==> config.mk <==
export PLATFORM = asap7
export DESIGN_NAME = capture_trig_writer_flat
export DESIGN_NICKNAME = d
export VERILOG_FILES = /design/src/rtl/capture_trig_writer_if.sv /design/src/rtl/capture_trig_writer.sv /design/src/flat_wrapper.sv
export SDC_FILE = /design/constraint.sdc
export NUM_CORES = 1
export LEC_CHECK = 0
export BUFFER_PORTS_ARGS = -buffer_cell BUFx2_ASAP7_75t_R
export CORE_MARGIN = 1
export CORE_UTILIZATION = 25
export CORNER = BC
export DETAILED_ROUTE_END_ITERATION = 8
export GPL_ROUTABILITY_DRIVEN = 1
export GPL_TIMING_DRIVEN = 0
export HOLD_SLACK_MARGIN = 5.0
export SYNTH_ARGS = -nofsm -noshare
export SYNTH_HDL_FRONTEND = slang
export SYNTH_SLANG_ARGS = --single-unit
==> constraint.sdc <==
# times in ps, capacitances in fF
create_clock -name clk -period 470 [get_ports clk]
set_input_delay 141 -clock clk [delete_from_list [all_inputs] [get_ports clk]]
set_output_delay 141 -clock clk [all_outputs]
set_load 1 [all_outputs]
==> src/rtl/capture_trig_writer_if.sv <==
// RAM port A write bus between the capture front end and the sample RAM.
interface capture_trig_writer_if #(
  parameter int unsigned ADDR_WIDTH = 13,
  parameter int unsigned DATA_WIDTH = 10
);
  logic [ADDR_WIDTH-1:0] ram_addr;
  logic [DATA_WIDTH-1:0] ram_wr_data;
  logic                  ram_wr_en;

  modport master (output ram_addr, ram_wr_data, ram_wr_en);
  modport slave  (input  ram_addr, ram_wr_data, ram_wr_en);
endinterface

==> src/rtl/capture_trig_writer.sv <==
// Circular-buffer capture writer: pre-trigger window, level/edge/forced trigger,
// post-trigger fill, and oldest-sample address for time-ordered readout.
module capture_trig_writer #(
  parameter int unsigned ADDR_WIDTH = 13,
  parameter int unsigned DATA_WIDTH = 10
) (
  input  logic                     clk,
  input  logic                     rst_n,
  input  logic                     arm,
  input  logic                     abort,
  input  logic [ADDR_WIDTH-1:0]    pretrig_len,
  input  logic [DATA_WIDTH-1:0]    trig_level,
  input  logic                     trig_edge,
  input  logic                     force_trig,
  input  logic [DATA_WIDTH-1:0]    din,
  input  logic                     din_valid,
  capture_trig_writer_if.master    ram_a,
  output logic                     busy,
  output logic                     done,
  output logic [ADDR_WIDTH-1:0]    trig_addr,
  output logic [ADDR_WIDTH-1:0]    start_addr
);

  // One extra bit so the post-trigger count can reach the full depth.
  localparam int unsigned CNT_W = ADDR_WIDTH + 1;
  localparam logic [CNT_W-1:0] DEPTH = CNT_W'(1) << ADDR_WIDTH;

  typedef enum logic [2:0] {
    ST_IDLE,
    ST_PRE_FILL,
    ST_WAIT_TRIG,
    ST_POST_FILL,
    ST_DONE
  } state_e;

  state_e                state_q, state_d;
  logic [ADDR_WIDTH-1:0] wptr_q, wptr_d;
  logic [CNT_W-1:0]      cnt_q, cnt_d;
  logic [ADDR_WIDTH-1:0] pre_q, pre_d;
  logic [DATA_WIDTH-1:0] lvl_q, lvl_d;
  logic                  edge_q, edge_d;
  logic [DATA_WIDTH-1:0] prev_q, prev_d;
  logic                  prev_valid_q, prev_valid_d;
  logic                  force_pend_q, force_pend_d;
  logic [ADDR_WIDTH-1:0] addr_q, addr_d;
  logic [DATA_WIDTH-1:0] data_q, data_d;
  logic                  wen_q, wen_d;
  logic                  busy_q, busy_d;
  logic                  done_q, done_d;
  logic [ADDR_WIDTH-1:0] trig_addr_q, trig_addr_d;
  logic [ADDR_WIDTH-1:0] start_addr_q, start_addr_d;

  logic                  edge_hit_c;
  logic [CNT_W-1:0]      post_target_c;
  logic [CNT_W-1:0]      cnt_inc_c;
  logic                  wr_c;
  logic                  force_c;

  // Edge detection against the previous valid sample, gated until one exists.
  always_comb begin
    if (trig_edge_sel()) begin
      edge_hit_c = prev_valid_q && (prev_q > lvl_q) && (din <= lvl_q);
    end else begin
      edge_hit_c = prev_valid_q && (prev_q < lvl_q) && (din >= lvl_q);
    end
  end

  function automatic logic trig_edge_sel();
    return edge_q;
  endfunction

  assign post_target_c = DEPTH - {1'b0, pre_q};
  assign cnt_inc_c     = cnt_q + CNT_W'(1);

  always_comb begin
    state_d      = state_q;
    wptr_d       = wptr_q;
    cnt_d        = cnt_q;
    pre_d        = pre_q;
    lvl_d        = lvl_q;
    edge_d       = edge_q;
    prev_d       = prev_q;
    prev_valid_d = prev_valid_q;
    force_pend_d = force_pend_q;
    addr_d       = addr_q;
    data_d       = data_q;
    wen_d        = 1'b0;
    busy_d       = busy_q;
    done_d       = done_q;
    trig_addr_d  = trig_addr_q;
    start_addr_d = start_addr_q;
    wr_c         = 1'b0;
    force_c      = force_pend_q | force_trig;

    if (abort) begin
      state_d      = ST_IDLE;
      busy_d       = 1'b0;
      done_d       = 1'b0;
      force_pend_d = 1'b0;
    end else begin
      case (state_q)
        ST_IDLE, ST_DONE: begin
          if (arm) begin
            state_d      = (pretrig_len == '0) ? ST_WAIT_TRIG : ST_PRE_FILL;
            wptr_d       = '0;
            cnt_d        = '0;
            pre_d        = pretrig_len;
            lvl_d        = trig_level;
            edge_d       = trig_edge;
            prev_valid_d = 1'b0;
            force_pend_d = 1'b0;
            busy_d       = 1'b1;
            done_d       = 1'b0;
          end
        end

        // Triggers are not evaluated here so the pre-trigger window always fills.
        ST_PRE_FILL: begin
          if (din_valid) begin
            wr_c = 1'b1;
            if (cnt_inc_c == {1'b0, pre_q}) begin
              state_d = ST_WAIT_TRIG;
              cnt_d   = '0;
            end else begin
              cnt_d = cnt_inc_c;
            end
          end
        end

        ST_WAIT_TRIG: begin
          if (din_valid) begin
            wr_c = 1'b1;
            if (force_c || edge_hit_c) begin
              trig_addr_d  = wptr_q;
              start_addr_d = wptr_q - pre_q;
              force_pend_d = 1'b0;
              if (post_target_c == CNT_W'(1)) begin
                state_d = ST_DONE;
                busy_d  = 1'b0;
                done_d  = 1'b1;
              end else begin
                state_d = ST_POST_FILL;
                cnt_d   = CNT_W'(1);
              end
            end
          end else begin
            force_pend_d = force_c;
          end
        end

        // The trigger sample counts as the first post-trigger sample.
        ST_POST_FILL: begin
          if (din_valid) begin
            wr_c = 1'b1;
            if (cnt_inc_c == post_target_c) begin
              state_d = ST_DONE;
              busy_d  = 1'b0;
              done_d  = 1'b1;
            end else begin
              cnt_d = cnt_inc_c;
            end
          end
        end

        default: begin
          state_d = ST_IDLE;
          busy_d  = 1'b0;
          done_d  = 1'b0;
        end
      endcase

      if (wr_c) begin
        addr_d       = wptr_q;
        data_d       = din;
        wen_d        = 1'b1;
        wptr_d       = wptr_q + ADDR_WIDTH'(1);
        prev_d       = din;
        prev_valid_d = 1'b1;
      end
    end
  end

  always_ff @(posedge clk or negedge rst_n) begin
    if (!rst_n) begin
      state_q      <= ST_IDLE;
      wptr_q       <= '0;
      cnt_q        <= '0;
      pre_q        <= '0;
      lvl_q        <= '0;
      edge_q       <= 1'b0;
      prev_q       <= '0;
      prev_valid_q <= 1'b0;
      force_pend_q <= 1'b0;
      addr_q       <= '0;
      data_q       <= '0;
      wen_q        <= 1'b0;
      busy_q       <= 1'b0;
      done_q       <= 1'b0;
      trig_addr_q  <= '0;
      start_addr_q <= '0;
    end else begin
      state_q      <= state_d;
      wptr_q       <= wptr_d;
      cnt_q        <= cnt_d;
      pre_q        <= pre_d;
      lvl_q        <= lvl_d;
      edge_q       <= edge_d;
      prev_q       <= prev_d;
      prev_valid_q <= prev_valid_d;
      force_pend_q <= force_pend_d;
      addr_q       <= addr_d;
      data_q       <= data_d;
      wen_q        <= wen_d;
      busy_q       <= busy_d;
      done_q       <= done_d;
      trig_addr_q  <= trig_addr_d;
      start_addr_q <= start_addr_d;
    end
  end

  assign ram_a.ram_addr    = addr_q;
  assign ram_a.ram_wr_data = data_q;
  assign ram_a.ram_wr_en   = wen_q;
  assign busy              = busy_q;
  assign done              = done_q;
  assign trig_addr         = trig_addr_q;
  assign start_addr        = start_addr_q;

endmodule
==> src/flat_wrapper.sv <==
// flat-port wrapper written by rule: the top's interface ports become plain ports
module capture_trig_writer_flat 
#(
  parameter int unsigned ADDR_WIDTH = 13,
  parameter int unsigned DATA_WIDTH = 10
)
  (clk, rst_n, arm, abort, pretrig_len, trig_level, trig_edge, force_trig, din, din_valid, busy, done, trig_addr, start_addr, ram_a_ram_addr, ram_a_ram_wr_data, ram_a_ram_wr_en);
  capture_trig_writer_if #(.ADDR_WIDTH(ADDR_WIDTH), .DATA_WIDTH(DATA_WIDTH)) ram_a_i ();
  input  logic clk;
  input  logic rst_n;
  input  logic arm;
  input  logic abort;
  input  logic [ADDR_WIDTH-1:0] pretrig_len;
  input  logic [DATA_WIDTH-1:0] trig_level;
  input  logic trig_edge;
  input  logic force_trig;
  input  logic [DATA_WIDTH-1:0] din;
  input  logic din_valid;
  output logic busy;
  output logic done;
  output logic [ADDR_WIDTH-1:0] trig_addr;
  output logic [ADDR_WIDTH-1:0] start_addr;
  output wire logic [$bits(ram_a_i.ram_addr)-1:0] ram_a_ram_addr;
  output wire logic [$bits(ram_a_i.ram_wr_data)-1:0] ram_a_ram_wr_data;
  output wire logic [$bits(ram_a_i.ram_wr_en)-1:0] ram_a_ram_wr_en;
  assign ram_a_ram_addr = ram_a_i.ram_addr;
  assign ram_a_ram_wr_data = ram_a_i.ram_wr_data;
  assign ram_a_ram_wr_en = ram_a_i.ram_wr_en;
  capture_trig_writer #(.ADDR_WIDTH(ADDR_WIDTH), .DATA_WIDTH(DATA_WIDTH)) u_core (.clk(clk), .rst_n(rst_n), .arm(arm), .abort(abort), .pretrig_len(pretrig_len), .trig_level(trig_level), .trig_edge(trig_edge), .force_trig(force_trig), .din(din), .din_valid(din_valid), .ram_a(ram_a_i), .busy(busy), .done(done), .trig_addr(trig_addr), .start_addr(start_addr));
endmodule
# --- After elaboration in Yosys (flattened, before gate mapping) ---
# Index checks and enable logic that the tools add are counted.
totals:
  inputBits: 40
  reg_bits: 108
  output_inout_bits: 52
  word_cells: 121
classes:
  n_addsub: 4
  bitwise_logic: 2
  n_eq_ne: 24
  muxes: 51
  n_lt_le_gt_ge: 4
  reduce_logical: 21
ops:
  columns: ["operator", "n"]
  rows:
  - ["two-way mux 14 bit", 8]
  - ["one-hot mux 14 bit (4 select lines)", 1]
  - ["two-way mux 13 bit", 3]
  - ["two-way mux 3 bit", 9]
  - ["two-way mux 1 bit", 25]
  - ["adder 14 x 1 -> 14 bit (second input constant)", 1]
  - ["== test 14 x 1 -> 1 bit (second input constant)", 1]
  - ["== test 14 x 13 -> 1 bit", 1]
  - ["== test 14 bit", 1]
  - ["inequality test 2 bit (second input constant)", 7]
  - ["AND reduction 7 bit", 2]
  - ["subtractor 14 x 13 -> 14 bit (first input constant)", 1]
  - ["adder 13 x 1 -> 13 bit (second input constant)", 1]
  - ["logical NOT 13 bit", 1]
  - ["subtractor 13 bit", 1]
  - ["inequality test 3 x 2 -> 1 bit (second input constant)", 4]
  - ["inequality test 3 bit (second input constant)", 4]
  - ["one-hot mux 3 bit (4 select lines)", 1]
  - ["greater-or-equal comparator 10 bit", 1]
  - ["> comparator 10 bit", 1]
  - ["less-or-equal comparator 10 bit", 1]
  - ["< comparator 10 bit", 1]
  - ["AND reduction 3 bit", 3]
  - ["AND reduction 9 bit", 1]
  - ["other kinds (20)", 26]

# --- Depth between registers and ports, before layout ---
# Gate-level depths: netlist of the first run.
logic_depth:
  depth_word: 9
  ltp_mapped: 18
  depth_no_buf: 17

# --- Worst setup path after synthesis of the first run ---
# Ideal clock, no wire load.
synth_timing:
  path_type: "input-to-reg"
  start: "in din[9]"
  end: "reg u_core.start_addr_q[6], in the netlist u_core.start_addr[6]"
  t_required_ps: 455.3
  slack_ps: 75.6
  arrival_ps: 379.8
  path_buffers: 3
  stages: 12
  setup_time_ps: 14.7
  cell_sequence: "XOR2x2 -> AND4x1 -> AND4x1 -> AOI221x1 -> AO21x1 -> AO221x1 -> BUFx2 -> AND3x1 -> BUFx2 -> BUFx2 -> NAND2x1 -> OA21x2"
synth_between:
  elab_chain_cells: 5
  elab_cells_between_ends: 7
  classes_between: "order compare (2); mux (1); reduce/logical (4)"
synth_rtl:
  columns: ["item", "line", "rtl"]
  rows:
  - ["start, declared", "flat_wrapper.sv:17", "input logic [DATA_WIDTH-1:0] din;"]
  - ["greater-or-equal comparator 10 bit / less-or-equal comparator 10 bit (equally long branches)", "capture_trig_writer.sv:64, capture_trig_writer.sv:62", null]
  - ["logical AND 1 bit (on tied branches)", "capture_trig_writer.sv:64, capture_trig_writer.sv:62", null]
  - ["two-way mux 1 bit (*)", "capture_trig_writer.sv:61", "if (trig_edge_sel()) begin"]
  - ["logical OR 1 bit (*)", "capture_trig_writer.sv:133", "if (force_c || edge_hit_c) begin"]
  - ["AND reduction 4 bit (no source line) (*)", null, null]
  - ["end signal, assigned", "capture_trig_writer.sv:217", "start_addr_q <= start_addr_d;"]
  - ["end, declared", "capture_trig_writer.sv:51", "logic [ADDR_WIDTH-1:0] start_addr_q, start_addr_d;"]
# Every way passes the cells marked *; elsewhere a longest branch is shown, timed or not.
# A chain may end at the register's enable or synchronous reset.

# --- Final worst setup path of the first run ---
layout_timing:
  start: "reg u_core.pre_q[0]"
  end: "reg u_core.start_addr_q[12], in the netlist u_core.start_addr[12]"
layout_between:
  elab_chain_cells: 1
layout_rtl:
  columns: ["item", "line", "rtl"]
  rows:
  - ["start, declared", "capture_trig_writer.sv:39", "logic [ADDR_WIDTH-1:0] pre_q, pre_d;"]
  - ["start signal, assigned", "capture_trig_writer.sv:205", "pre_q <= pre_d;"]
  - ["subtractor 13 bit", "capture_trig_writer.sv:135", "start_addr_d = wptr_q - pre_q;"]
# Every way passes these cells.

==> results of run 1 <==
-- flip-flops by register name, summed over array words and instances, names as in the netlist --
register / count
u_core.ram_a.ram_wr_en: 1
u_core.prev_q: 10
u_core.trig_addr: 13
u_core.cnt_q: 14
u_core.state_q: 3
u_core.edge_q: 1
u_core.busy: 1
u_core.prev_valid_q: 1
u_core.pre_q: 13
u_core.start_addr: 13
u_core.lvl_q: 10
u_core.wptr_q: 13
u_core.done: 1
u_core.ram_a.ram_addr: 13
u_core.force_pend_q: 1
-- logic make-up after synthesis --
family                     after synthesis  synth area share [%]
buffers and inverters                  152                 8.231
DFF                                    108                 39.92
adders and majority gates               20                 2.843
AOI/OAI and AO/OA                      162                 17.30
and+or+nand+nor                        240                 21.64
other                                    1               0.04265
xor gates and xnor gates                64                 10.02
-- worst max-delay path, stage by stage (launching register included) --
cell                     delay [ps]
DFFASRHQNx1_ASAP7_75t_R          41
BUFx2_ASAP7_75t_R                23
INVx1_ASAP7_75t_R                21
AND2x2_ASAP7_75t_R               23
FAx1_ASAP7_75t_R                 20
INVx1_ASAP7_75t_R                14
MAJx2_ASAP7_75t_R                19
MAJx2_ASAP7_75t_R                18
FAx1_ASAP7_75t_R                 17
INVx1_ASAP7_75t_R                16
FAx1_ASAP7_75t_R                 21
MAJx2_ASAP7_75t_R                27
MAJx2_ASAP7_75t_R                22
MAJx2_ASAP7_75t_R                21
MAJx2_ASAP7_75t_R                22
MAJx2_ASAP7_75t_R                21
MAJx2_ASAP7_75t_R                20
XNOR2x2_ASAP7_75t_R              21
OA21x2_ASAP7_75t_R               15
-- placed cells by master (no fill, tap or decap), types with 6 or more instances in the layout --
cell type and count:
AOI21x1_ASAP7_75t_R 6, TIEHIx1_ASAP7_75t_R 108, OAI21x1_ASAP7_75t_R 6, OA21x2_ASAP7_75t_R 47
DFFASRHQNx1_ASAP7_75t_R 108, OR4x1_ASAP7_75t_R 20, BUFx4_ASAP7_75t_R 9, XNOR2x2_ASAP7_75t_R 41
NAND2x1_ASAP7_75t_R 61, XOR2x2_ASAP7_75t_R 22, OR3x1_ASAP7_75t_R 25, AO32x1_ASAP7_75t_R 6
NOR2x1_ASAP7_75t_R 29, AO21x1_ASAP7_75t_R 57, AND4x1_ASAP7_75t_R 11, AND3x1_ASAP7_75t_R 48
OA211x2_ASAP7_75t_R 12, AND2x2_ASAP7_75t_R 23, MAJx2_ASAP7_75t_R 16, INVx1_ASAP7_75t_R 101
OR2x2_ASAP7_75t_R 7, BUFx2_ASAP7_75t_R 135
-- per-stage QoR --
step	instance area [um2]	hold WS, ps
after floorplan	107.2	37.00
after CTS	120.2	39.44
after global routing	120.2	40.69
after global placement	118.0	38.55
after detailed placement	118.4	39.08
final	120.2	39.20
-- power by group --
group | internal (mW) | switching [mW]
logic | 0.638 | 0.565
registers | 0.519 | 0.103
clock network | 0.0837 | 0.123
total | 1.24 | 0.791
-- routing by layer --
metal | wire length (um) | up-vias
M4 | 200 | 37
M3 | 1103 | 393
M1 | - | 2791
M2 | 1077 | 4271
M7 | 0 | -
M5 | 37 | 0
M6 | 0 | 0
-- path summary, 6_finish.rpt --
path	start	to	depth (start not counted)	slack [ps]
min in group asynchronous	rst_n	u_core.trig_addr[0]	1	103
max in group asynchronous	rst_n	u_core.prev_q[8]	2	265
worst max-delay path	u_core.pre_q[0]	u_core.start_addr[12]	18	50
worst max register to register	u_core.pre_q[0]	u_core.start_addr[12]	18	50
worst min register to register	u_core.done	u_core.done	1	39
worst min-delay path	u_core.done	u_core.done	1	39
-- layout make-up --
cell class	count	area [um2]	area share, %
buffer	51	4.024	3.348
clock buffer	12	1.458	1.213
clock inverter	4	0.3645	0.3032
inverter	101	4.418	3.675
multi-input combinational	486	53.13	44.20
sequential	108	40.94	34.06
tap	148	4.316	3.590
tie	108	4.724	3.930
timing repair buffer	90	6.823	5.677
==> impl_summary.txt, run 1 <==
----------------------------------------------------
[Placed design]
  Post-Place Cells ... approximately 1100
  HPWL after DPL ... about 1.9 mm
  Placer Congestion ... roughly 0.55
  Worst-case setup slack after placement ... 29.67 ps
  Input/output buffers ... 89

[Clock tree]
  H-tree depth reported by CTS ... 3
  Clock Pin Slew Worst Setup and Hold Paths ... approximately 24 ps
  Total clock buffers created by CTS ... 9
  Skew-Pair Late Insertion Delay ... about 54 ps
  Number of clock sinks seen by CTS ... 108
  CTS tree ... built
  Root cell of the clock tree ... BUFx4_ASAP7_75t_R
  CTS Hold Buffers Added ... 0
  Number of instances resized during post-cts repair ... 0
  Buffer depth of the longest clock path ... 2
  Post-CTS Setup Repair Bufs ... 0

[Synthesis]
  Post-Synthesis Cell Area ... 102.6 um2
  Most frequent cell after synthesis ... DFFASRHQNx1_ASAP7_75t_R
  Cell accounting for the most synthesized area ... DFFASRHQNx1_ASAP7_75t_R
  Cell count after synthesis ... between 700 and 800
  Distinct cell type count of the synthesized netlist ... 40
  Share of synthesized registers carrying an async set or reset ... 100.0%
  Top FF cell, synth ... DFFASRHQNx1_ASAP7_75t_R
  Top cells by area, synth ... DFFASRHQNx1_ASAP7_75t_R 40%, XNOR2x2_ASAP7_75t_R 6.4%, NAND2x1_ASAP7_75t_R 5.2%
  Number of warning messages in the yosys log ... 1
  Most frequent cells after synthesis ... 108 x DFFASRHQNx1_ASAP7_75t_R, 101 x INVx1_ASAP7_75t_R, 61 x NAND2x1_ASAP7_75t_R
  Portion of synthesized cell area occupied by the leading cell type ... 39.92%
  Sequential element share of the synthesized area ... 39.92%
  Average size of a mapped cell ... roughly 0.14 um2
  Yosys reg bits ... 108

[Global route]
  M3 routing resource usage after global routing ... 10.98%
  Global-route wire length before repair ... 3.715 mm
  Most heavily used metal layer in global routing ... M2
  Maximum number of pins on one net before global-route repair ... 56
  Global Route M4 Usage ... 1.936%
  Vias in the first global route ... 6663
  Overall fraction of global-route tracks in use ... 5.930%
  M2 Track Usage GR ... between 10 and 15%
  Total global routing overflow ... 0

[STA]
  Worst slew margin relative to its limit ... 50.59%
  Slew @ Worst Pin ... 158.1 ps
  Clock tree skew after final layout ... 5.169 ps
  Fin crit share ... 89.35%
  Final number of hold-violating endpoints ... 0
  Fmax ... 2381 MHz
  Finish-stage setup viols ... 0
  RSZ-0062 raised after global routing ... false
  Final worst-path setup slack ... about 50 ps
  Min cycle time layout ... 419.9 ps
  Total negative slack for setup checks ... 0 ps
  Final-report max-slew violation count ... 0

[Routing]
  Total Routed Length ... 2.418 mm
  Initial drt markers ... 180
  First drt pass iteration count ... 4
  Post-detailed-route wirelength per cell ... approximately 2.2 um
  Post-route DRC violation count ... 0
  Via count of the routed design ... 7492
  Average vias per placed instance ... 6.762
  Number of nets with antenna violations after routing ... 0

[Cells and area]
  Count of fill cells added during filler insertion ... ~1900
  Number of nets in the layout ... 999
  Final standard cell count with taps included and fillers excluded ... between 1000 and 1500
  Area growth from synthesis to final layout ... 17.20%
  Ant diodes ... 0
  Post-layout utilization of the core ... 29.79%
  Fraction of layout cells with a size suffix above 1 ... 34.79%

[Worst setup path]
  Maximum fanout encountered on the critical timing path ... 8
  Critical Path End Type ... flop
  Critical path required time ... 509 ps
  Kind of launch point of the worst setup path ... flop
  Critical Setup Path Class ... flop to flop
  Arrival time reported for the critical path endpoint ... 459 ps

[Floorplanning]
  Height of the chip ... 22.25 um
  Std-Cell Core Area ... 403.5 um2
  Number of ports placed on the die boundary ... 92
  Initial Util ... about a quarter
  Number of standard-cell rows in the floorplan ... 74
  Die footprint ... just under 500 um2
  X dimension of the die ... 22.25 um

[Power]
  LEAKAGE ... about 63 nW
  PwrDens ... approximately 17000 nW/um2
  IR Drop Worst-Case VDD ... around 3.9 mV
  Power Total ... 2.031 mW

[Status]
  Outcome ... finished clean

[Run]
  Max-cap check violation count ... 0

[Min path]
  Hold/Removal Path Class ... flop to flop

----------------------------------------------------
No activity file was read; power rests on OpenSTA's default activity.
==> inputs of run 2 (changes only) <==
ABC_AREA = 1   (was not set)
==> impl_summary.txt, run 2 <==
----------------------------------------------------
[Routing]
  Post-detailed-route wirelength per cell ... 2.034 um
  Post-route M2 wirelength ... 1.103 mm
  Total M4 wirelength after detailed routing ... 192 um
  Amount of wire on M3 after detailed routing ... 1.252 mm
  Via count of the routed design ... 8146
  Post-route DRC violation count ... 0
  Number of nets with antenna violations after routing ... 0
  Initial drt markers ... roughly 140
  Total Routed Length ... ~2.6 mm
  Average vias per placed instance ... 6.285
  First drt pass iteration count ... 4

[Placed design]
  Input/output buffers ... between 90 and 100
  Placer Congestion ... 0.5561
  Worst-case setup slack after placement ... 72.38 ps
  Cell area reported after detailed placement ... 134.0 um2
  HPWL after DPL ... 2.163 mm

[Global route]
  Maximum number of pins on one net before global-route repair ... 56
  Vias in the first global route ... 7650
  Total global routing overflow ... 0
  Global-route wire length before repair ... 4.119 mm
  Overall fraction of global-route tracks in use ... 5.846%

[Clock tree]
  Skew-Pair Late Insertion Delay ... around 47 ps
  Total clock buffers created by CTS ... 9
  Root cell of the clock tree ... BUFx8_ASAP7_75t_R
  CTS Hold Buffers Added ... 0
  Post-CTS Setup Repair Bufs ... 0
  Number of clock sinks seen by CTS ... roughly 110
  Clock Pin Slew Worst Setup and Hold Paths ... 16 ps
  CTS tree ... built
  Buffer depth of the longest clock path ... 2
  Number of instances resized during post-cts repair ... 0
  H-tree depth reported by CTS ... 3

[Power]
  IR Drop Worst-Case VDD ... 4.100 mV
  PwrDens ... 14940 nW/um2
  LEAKAGE ... roughly 73 nW

[Synthesis]
  Top cells by area, synth ... DFFASRHQNx1_ASAP7_75t_R 35%, NOR2x1_ASAP7_75t_R 8.6%, NAND2x1_ASAP7_75t_R 8.5%
  Share of synthesized registers carrying an async set or reset ... 100.0%
  Sequential element share of the synthesized area ... 34.85%
  Post-Synthesis Cell Area ... between 100 and 150 um2
  Number of warning messages in the yosys log ... 1
  Fraction of the mapped netlist area in adder cells ... 1.477%
  Most frequent cells after synthesis ... 161 x INVx1_ASAP7_75t_R, 115 x NOR2x1_ASAP7_75t_R, 114 x NAND2x1_ASAP7_75t_R
  Cell accounting for the most synthesized area ... DFFASRHQNx1_ASAP7_75t_R
  Simple-gate share of the synthesized area ... between 20 and 30%
  Cell count after synthesis ... ~900
  Most frequent cell after synthesis ... INVx1_ASAP7_75t_R
  Synthesized-area fraction occupied by ao, oa, aoi and oai cells ... between 10% and 20%
  Portion of synthesized cell area occupied by the leading cell type ... a little over a third
  Yosys reg bits ... about 110
  Main combinational cell family by area after synthesis ... simple AND/OR/NAND/NOR gates
  Average size of a mapped cell ... 0.1274 um2
  Distinct cell type count of the synthesized netlist ... 39
  XOR/XNOR share of the synthesized area ... 7.670%
  Top FF cell, synth ... DFFASRHQNx1_ASAP7_75t_R

[Cells and area]
  Most common library cell in the layout ignoring fill and taps ... INVx1_ASAP7_75t_R
  Post-layout utilization of the core ... roughly 30%
  Commonest cells after routing, fill and taps aside ... 161 x INVx1_ASAP7_75t_R, 120 x BUFx2_ASAP7_75t_R, 115 x NOR2x1_ASAP7_75t_R, 114 x NAND2x1_ASAP7_75t_R
  Number of flip-flops in the largest register ... 14
  Number of nets in the layout ... 1177
  Ant diodes ... 0
  Largest register by flop count ... u_core.cnt_q
  Area growth from synthesis to final layout ... 16.50%
  Fraction of layout cells with a size suffix above 1 ... 23.99%
  Final design instance area without fill ... around 140 um2

[Status]
  Outcome ... finished clean

[Floorplanning]
  Initial Util ... 25.50%
  Number of standard-cell rows in the floorplan ... 79
  X dimension of the die ... between 20 and 25 um
  Die footprint ... ~560 um2
  Number of ports placed on the die boundary ... 92
  Height of the chip ... 23.68 um
  Std-Cell Core Area ... between 400 and 500 um2

[Worst setup path]
  Critical Path End Type ... flop
  Internal reg-to-reg setup slack ... 105 ps
  Sequence of cells on the critical path ... INVx1 > NOR2x1 > FAx1 > OA22x2 > AOI22x1 > FAx1 > INVx1 > FAx1 > INVx1 > OAI21x1 > AO21x1 > NAND2x1 > AO22x1 > XOR2x2 > NAND2x1 > OAI21x1
  Worst path slowest cell ... DFFASRHQNx1_ASAP7_75t_R
  Kind of launch point of the worst setup path ... flop
  Worst reg2reg path startpoint ... u_core.wptr_q[0]
  Endpoint of the most critical register-to-register path ... u_core.start_addr[12]
  Critical path required time ... 501 ps
  Largest incremental delay on the critical path ... 59 ps
  Critical Setup Path Class ... flop to flop
  Maximum fanout encountered on the critical timing path ... 5
  R2R cell count ... 16
  Arrival time reported for the critical path endpoint ... 395 ps

[STA]
  Total negative slack for setup checks ... 0 ps
  Fmax ... ~2700 MHz
  Min cycle time layout ... 364.8 ps
  Finish-stage setup viols ... 0
  Slew @ Worst Pin ... 101.3 ps
  Final-report max-slew violation count ... 0
  RSZ-0062 raised after global routing ... false
  Worst slew margin relative to its limit ... 68.33%
  Final number of hold-violating endpoints ... 0
  Final worst-path setup slack ... 105.2 ps
  Fin crit share ... between 70 and 80%
  Clock tree skew after final layout ... 5.935 ps

[Min path]
  Hold path startpoint ... u_core.start_addr[8]
  Number of cells on the worst hold path ... 1
  Worst Hold Endpoint ... u_core.start_addr[8]
  Hold/Removal Path Class ... flop to flop

[Run]
  Max-cap check violation count ... 0

----------------------------------------------------
-- run 2: cell families after synthesis --
group | count (synthesis)
AND/OR/NAND/NOR | 338
other | 1
flip-flops | 108
XOR/XNOR | 56
adder cells (fa/ha/maj) | 11
AO/OA/AOI/OAI | 207
buffers and inverters | 201
-- run 2: how the worst max path moves through the flow --
stage                           startpoint                     to  slack, ps  cells after the start
after floorplan                     din[8]       u_core.cnt_q[12]        109                     16
after global placement           din_valid      u_core.wptr_q[10]         74                     12
after detailed placement         din_valid      u_core.wptr_q[10]         72                     12
after CTS                 u_core.wptr_q[0]  u_core.start_addr[12]        106                     16
after global routing      u_core.wptr_q[0]  u_core.start_addr[12]         90                     16
final                     u_core.wptr_q[0]  u_core.start_addr[12]        105                     16
-- run 2: layer usage --
layer | vias up | track usage [%]
M4 | 62 | 1.943
M1 | 3185 | -
M3 | 343 | 11.36
M6 | 0 | 0
M5 | 2 | 1.669
M7 | - | 0
M2 | 4554 | 13.66
-- run 2: final cells by class --
cell class                      count  area [um2]
Clock inverter                      3      0.5103
Clock buffer                       13       2.289
Inverter                          164       7.232
Tap cell                          158       4.607
Tie cell                          108       4.724
Buffer                             37       3.455
Timing Repair Buffer               93       7.290
Sequential cell                   108       40.94
Fill cell                        2156       323.9
Multi-Input combinational cell    612       65.80
-- run 2: critical path: cells and delay by family (launching register included) --
| family | cells | cell delay (ps) |
|---|---|---|
| buffers and inverters | 3 | 49 |
| adder cells (fa/ha/maj) | 3 | 81 |
| AO/OA/AOI/OAI | 6 | 97 |
| AND/OR/NAND/NOR | 3 | 35 |
| XOR/XNOR | 1 | 26 |
| flip-flops | 1 | 59 |
-- run 2: report_power, final --
group          internal, mW  switching, mW  leakage [nW]
sequential            0.465          0.108          11.9
combinational         0.544          0.668          59.0
clock                 0.133          0.126          2.26
-- run 2: through the flow --
stage | instances | total power [mW] | hold WS, ps
after floorplan | 1029 | 1.592 | 36.87
after global placement | 1278 | 1.791 | 38.40
after detailed placement | 1280 | 1.801 | 38.61
after CTS | 1296 | 2.061 | 38.96
after global routing | 1296 | 2.130 | 39.75
final | 1296 | 2.044 | 38.61
==> inputs of run 3 (changes only) <==
clock period = 315 ps   (was 470 ps; I/O delays follow)
==> impl_summary.txt, run 3 (synthesis results as in run 2) <==
----------------------------------------------------
[Worst setup path]
  Worst reg2reg path startpoint ... u_core.pre_q[0]
  Worst setup startpoint ... u_core.pre_q[0]
  Arrival time reported for the critical path endpoint ... approximately 350 ps
  Kind of launch point of the worst setup path ... flop
  Critical Setup Path Class ... flop to flop
  Maximum fanout encountered on the critical timing path ... 5
  Internal reg-to-reg setup slack ... -3 ps
  Critical path required time ... 345 ps
  Critical Path End Type ... flop

[Power]
  IR Drop Worst-Case VDD ... 7.833 mV
  Internal ... 1.749 mW
  Relative contribution of the clock network to total power ... 10.9%
  Net switching component of the power ... 1.391 mW
  PwrDens ... 22140 nW/um2
  Combinational group share of total power ... between 60% and 70%
  Part of the total power dissipated in sequential elements ... 26.6%
  LEAKAGE ... just under 80 nW
  Sw Share ... 44.31%

[Routing]
  Total Routed Length ... between 2 and 3 mm
  Via count of the routed design ... 8493
  Amount of wire on M3 after detailed routing ... 1.297 mm
  Average vias per placed instance ... 6.324
  Number of nets with antenna violations after routing ... 0
  Initial drt markers ... 138
  Post-route M2 wirelength ... 1.149 mm
  First drt pass iteration count ... 4
  Post-detailed-route wirelength per cell ... 2.038 um
  Post-route DRC violation count ... 0
  Total M4 wirelength after detailed routing ... 184 um

[Clock tree]
  Total clock buffers created by CTS ... 9
  CTS Hold Buffers Added ... 0
  Skew-Pair Late Insertion Delay ... between 40 and 50 ps
  H-tree depth reported by CTS ... 3
  CTS tree ... built
  Buffer depth of the longest clock path ... 2
  Root cell of the clock tree ... BUFx8_ASAP7_75t_R
  Number of clock sinks seen by CTS ... approximately 110
  Clock Pin Slew Worst Setup and Hold Paths ... 18 ps

[Floorplanning]
  Std-Cell Core Area ... 460.7 um2
  Number of ports placed on the die boundary ... 92
  Initial Util ... 25.50%
  Die footprint ... 560.6 um2
  X dimension of the die ... 23.68 um
  Height of the chip ... 23.68 um
  Number of standard-cell rows in the floorplan ... 79

[STA]
  Final number of hold-violating endpoints ... 0
  Min cycle time layout ... 318.2 ps
  Fin crit share ... 101.0%
  Slew @ Worst Pin ... 117.2 ps
  Finish-stage setup viols ... 2
  Final-report max-slew violation count ... 0
  Final worst-path setup slack ... -3.212 ps
  RSZ-0062 raised after global routing ... true
  Clock tree skew after final layout ... 5.534 ps
  Worst slew margin relative to its limit ... between 60% and 70%
  Fmax ... 3143 MHz

[Cells and area]
  Fraction of layout cells with a size suffix above 1 ... about 28%
  Number of flip-flops in the largest register ... 14
  Final design instance area without fill ... 141.8 um2
  Area growth from synthesis to final layout ... 20.73%
  Number of nets in the layout ... 1224
  Commonest cells after routing, fill and taps aside ... 156 x INVx1_ASAP7_75t_R, 115 x BUFx2_ASAP7_75t_R, 111 x NOR2x1_ASAP7_75t_R, 109 x NAND2x1_ASAP7_75t_R
  Post-layout utilization of the core ... 30.78%
  Ant diodes ... 0
  Final standard cell count with taps included and fillers excluded ... 1343
  Largest register by flop count ... u_core.cnt_q
  Most common library cell in the layout ignoring fill and taps ... INVx1_ASAP7_75t_R

[Min path]
  Hold path startpoint ... u_core.start_addr[4]
  Hold/Removal Path Class ... flop to flop

[Global route]
  Global-route wire length before repair ... 4.206 mm
  Overall fraction of global-route tracks in use ... about 6%
  Maximum number of pins on one net before global-route repair ... 56
  Vias in the first global route ... 7842
  Total global routing overflow ... 0

[Placed design]
  Placer Congestion ... ~0.55
  Input/output buffers ... 91
  Post-Place Cells ... 1280
  Worst-case setup slack after placement ... -39.85 ps
  HPWL after DPL ... between 2 and 2.5 mm
  Cell area reported after detailed placement ... 134.1 um2

[Status]
  Failing checks ... setup timing
  Outcome ... finished with violations

[Run]
  Max-cap check violation count ... 0

----------------------------------------------------
run 3: changes by cell type in the layout (fill, tap and decap cells not counted), moves of 2 or more:
cell,change
INVx3_ASAP7_75t_R,+2
BUFx3_ASAP7_75t_R,+42
INVx1_ASAP7_75t_R,-5
NOR2x2_ASAP7_75t_R,+4
BUFx6f_ASAP7_75t_R,+9
BUFx12_ASAP7_75t_R,-2
BUFx2_ASAP7_75t_R,-5
INVx2_ASAP7_75t_R,+5
NOR2x1_ASAP7_75t_R,-4
NAND2x1_ASAP7_75t_R,-5
NAND2x2_ASAP7_75t_R,+5
run 3: what timing repair did:
action                                 CTS  global route
setup endpoints to repair               40            46
gates resized for setup                 11            17
gates cloned                             1             1
pin swaps                               39            33
endpoints found under the hold margin    0             0
setup buffers                           31            15
run 3: critical path, stage by stage, from the launching register on:
cell                     delay (ps)
DFFASRHQNx1_ASAP7_75t_R          44
BUFx6f_ASAP7_75t_R               17
BUFx6f_ASAP7_75t_R               13
NAND2x2_ASAP7_75t_R              12
NOR2x2_ASAP7_75t_R               16
NAND2x2_ASAP7_75t_R              15
NOR2x2_ASAP7_75t_R               12
NAND2x2_ASAP7_75t_R              16
NOR2x2_ASAP7_75t_R               11
NAND2x2_ASAP7_75t_R              14
BUFx3_ASAP7_75t_R                17
AOI21x1_ASAP7_75t_R               8
INVx1_ASAP7_75t_R                10
AOI21x1_ASAP7_75t_R               8
NAND2x1_ASAP7_75t_R              16
BUFx3_ASAP7_75t_R                16
OAI21x1_ASAP7_75t_R               9
NAND2x2_ASAP7_75t_R              18
NOR2x1_ASAP7_75t_R               16
OAI21x1_ASAP7_75t_R              11
run 3: cell type report:
cell class,instances,area (um2)
multi-input combinational,612,66.32
inverter,164,7.305
buffer,36,3.558
tie,108,4.724
clock buffer,10,1.648
sequential,108,40.94
timing repair buffer,141,11.93
fill,2214,318.9
clock inverter,6,0.7873
tap,158,4.607
run 3: path summary, 6_finish.rpt:
check,depth (start not counted),endpoint
max,19,u_core.busy
min,1,u_core.start_addr[4]
max reg2reg,19,u_core.busy
min reg2reg,1,u_core.start_addr[4]
max in group asynchronous,2,u_core.cnt_q[13]
min in group asynchronous,1,u_core.start_addr[6]
run 3: through the flow:
stage | power, mW | hold WS [ps] | setup TNS (ps)
finish | 3.140 | 38.40 | -3.521
global route | 3.262 | 39.87 | -194.5
CTS | 3.107 | 38.78 | -139.3
detailed placement | 2.688 | 38.52 | -1291
global placement | 2.674 | 38.39 | -1213
floorplan | 2.375 | 36.87 | -15.74
run 3: power by group through the flow:
stage | logic, mW | registers (mW) | clock network, mW
floorplan | 1.53 | 0.846 | 0
global placement | 1.80 | 0.870 | 0
detailed placement | 1.82 | 0.869 | 0
CTS | 1.91 | 0.844 | 0.350
global route | 2.05 | 0.848 | 0.363
finish | 1.96 | 0.837 | 0.343
run 3: metal layers:
layer,up-vias,GRT usage [%],share of wire [%]
M7,-,0,0
M6,0,0,0
M5,2,1.892,3.8
M4,67,1.396,6.7
M3,375,11.63,47
M2,4770,14.17,42
M1,3279,-,-
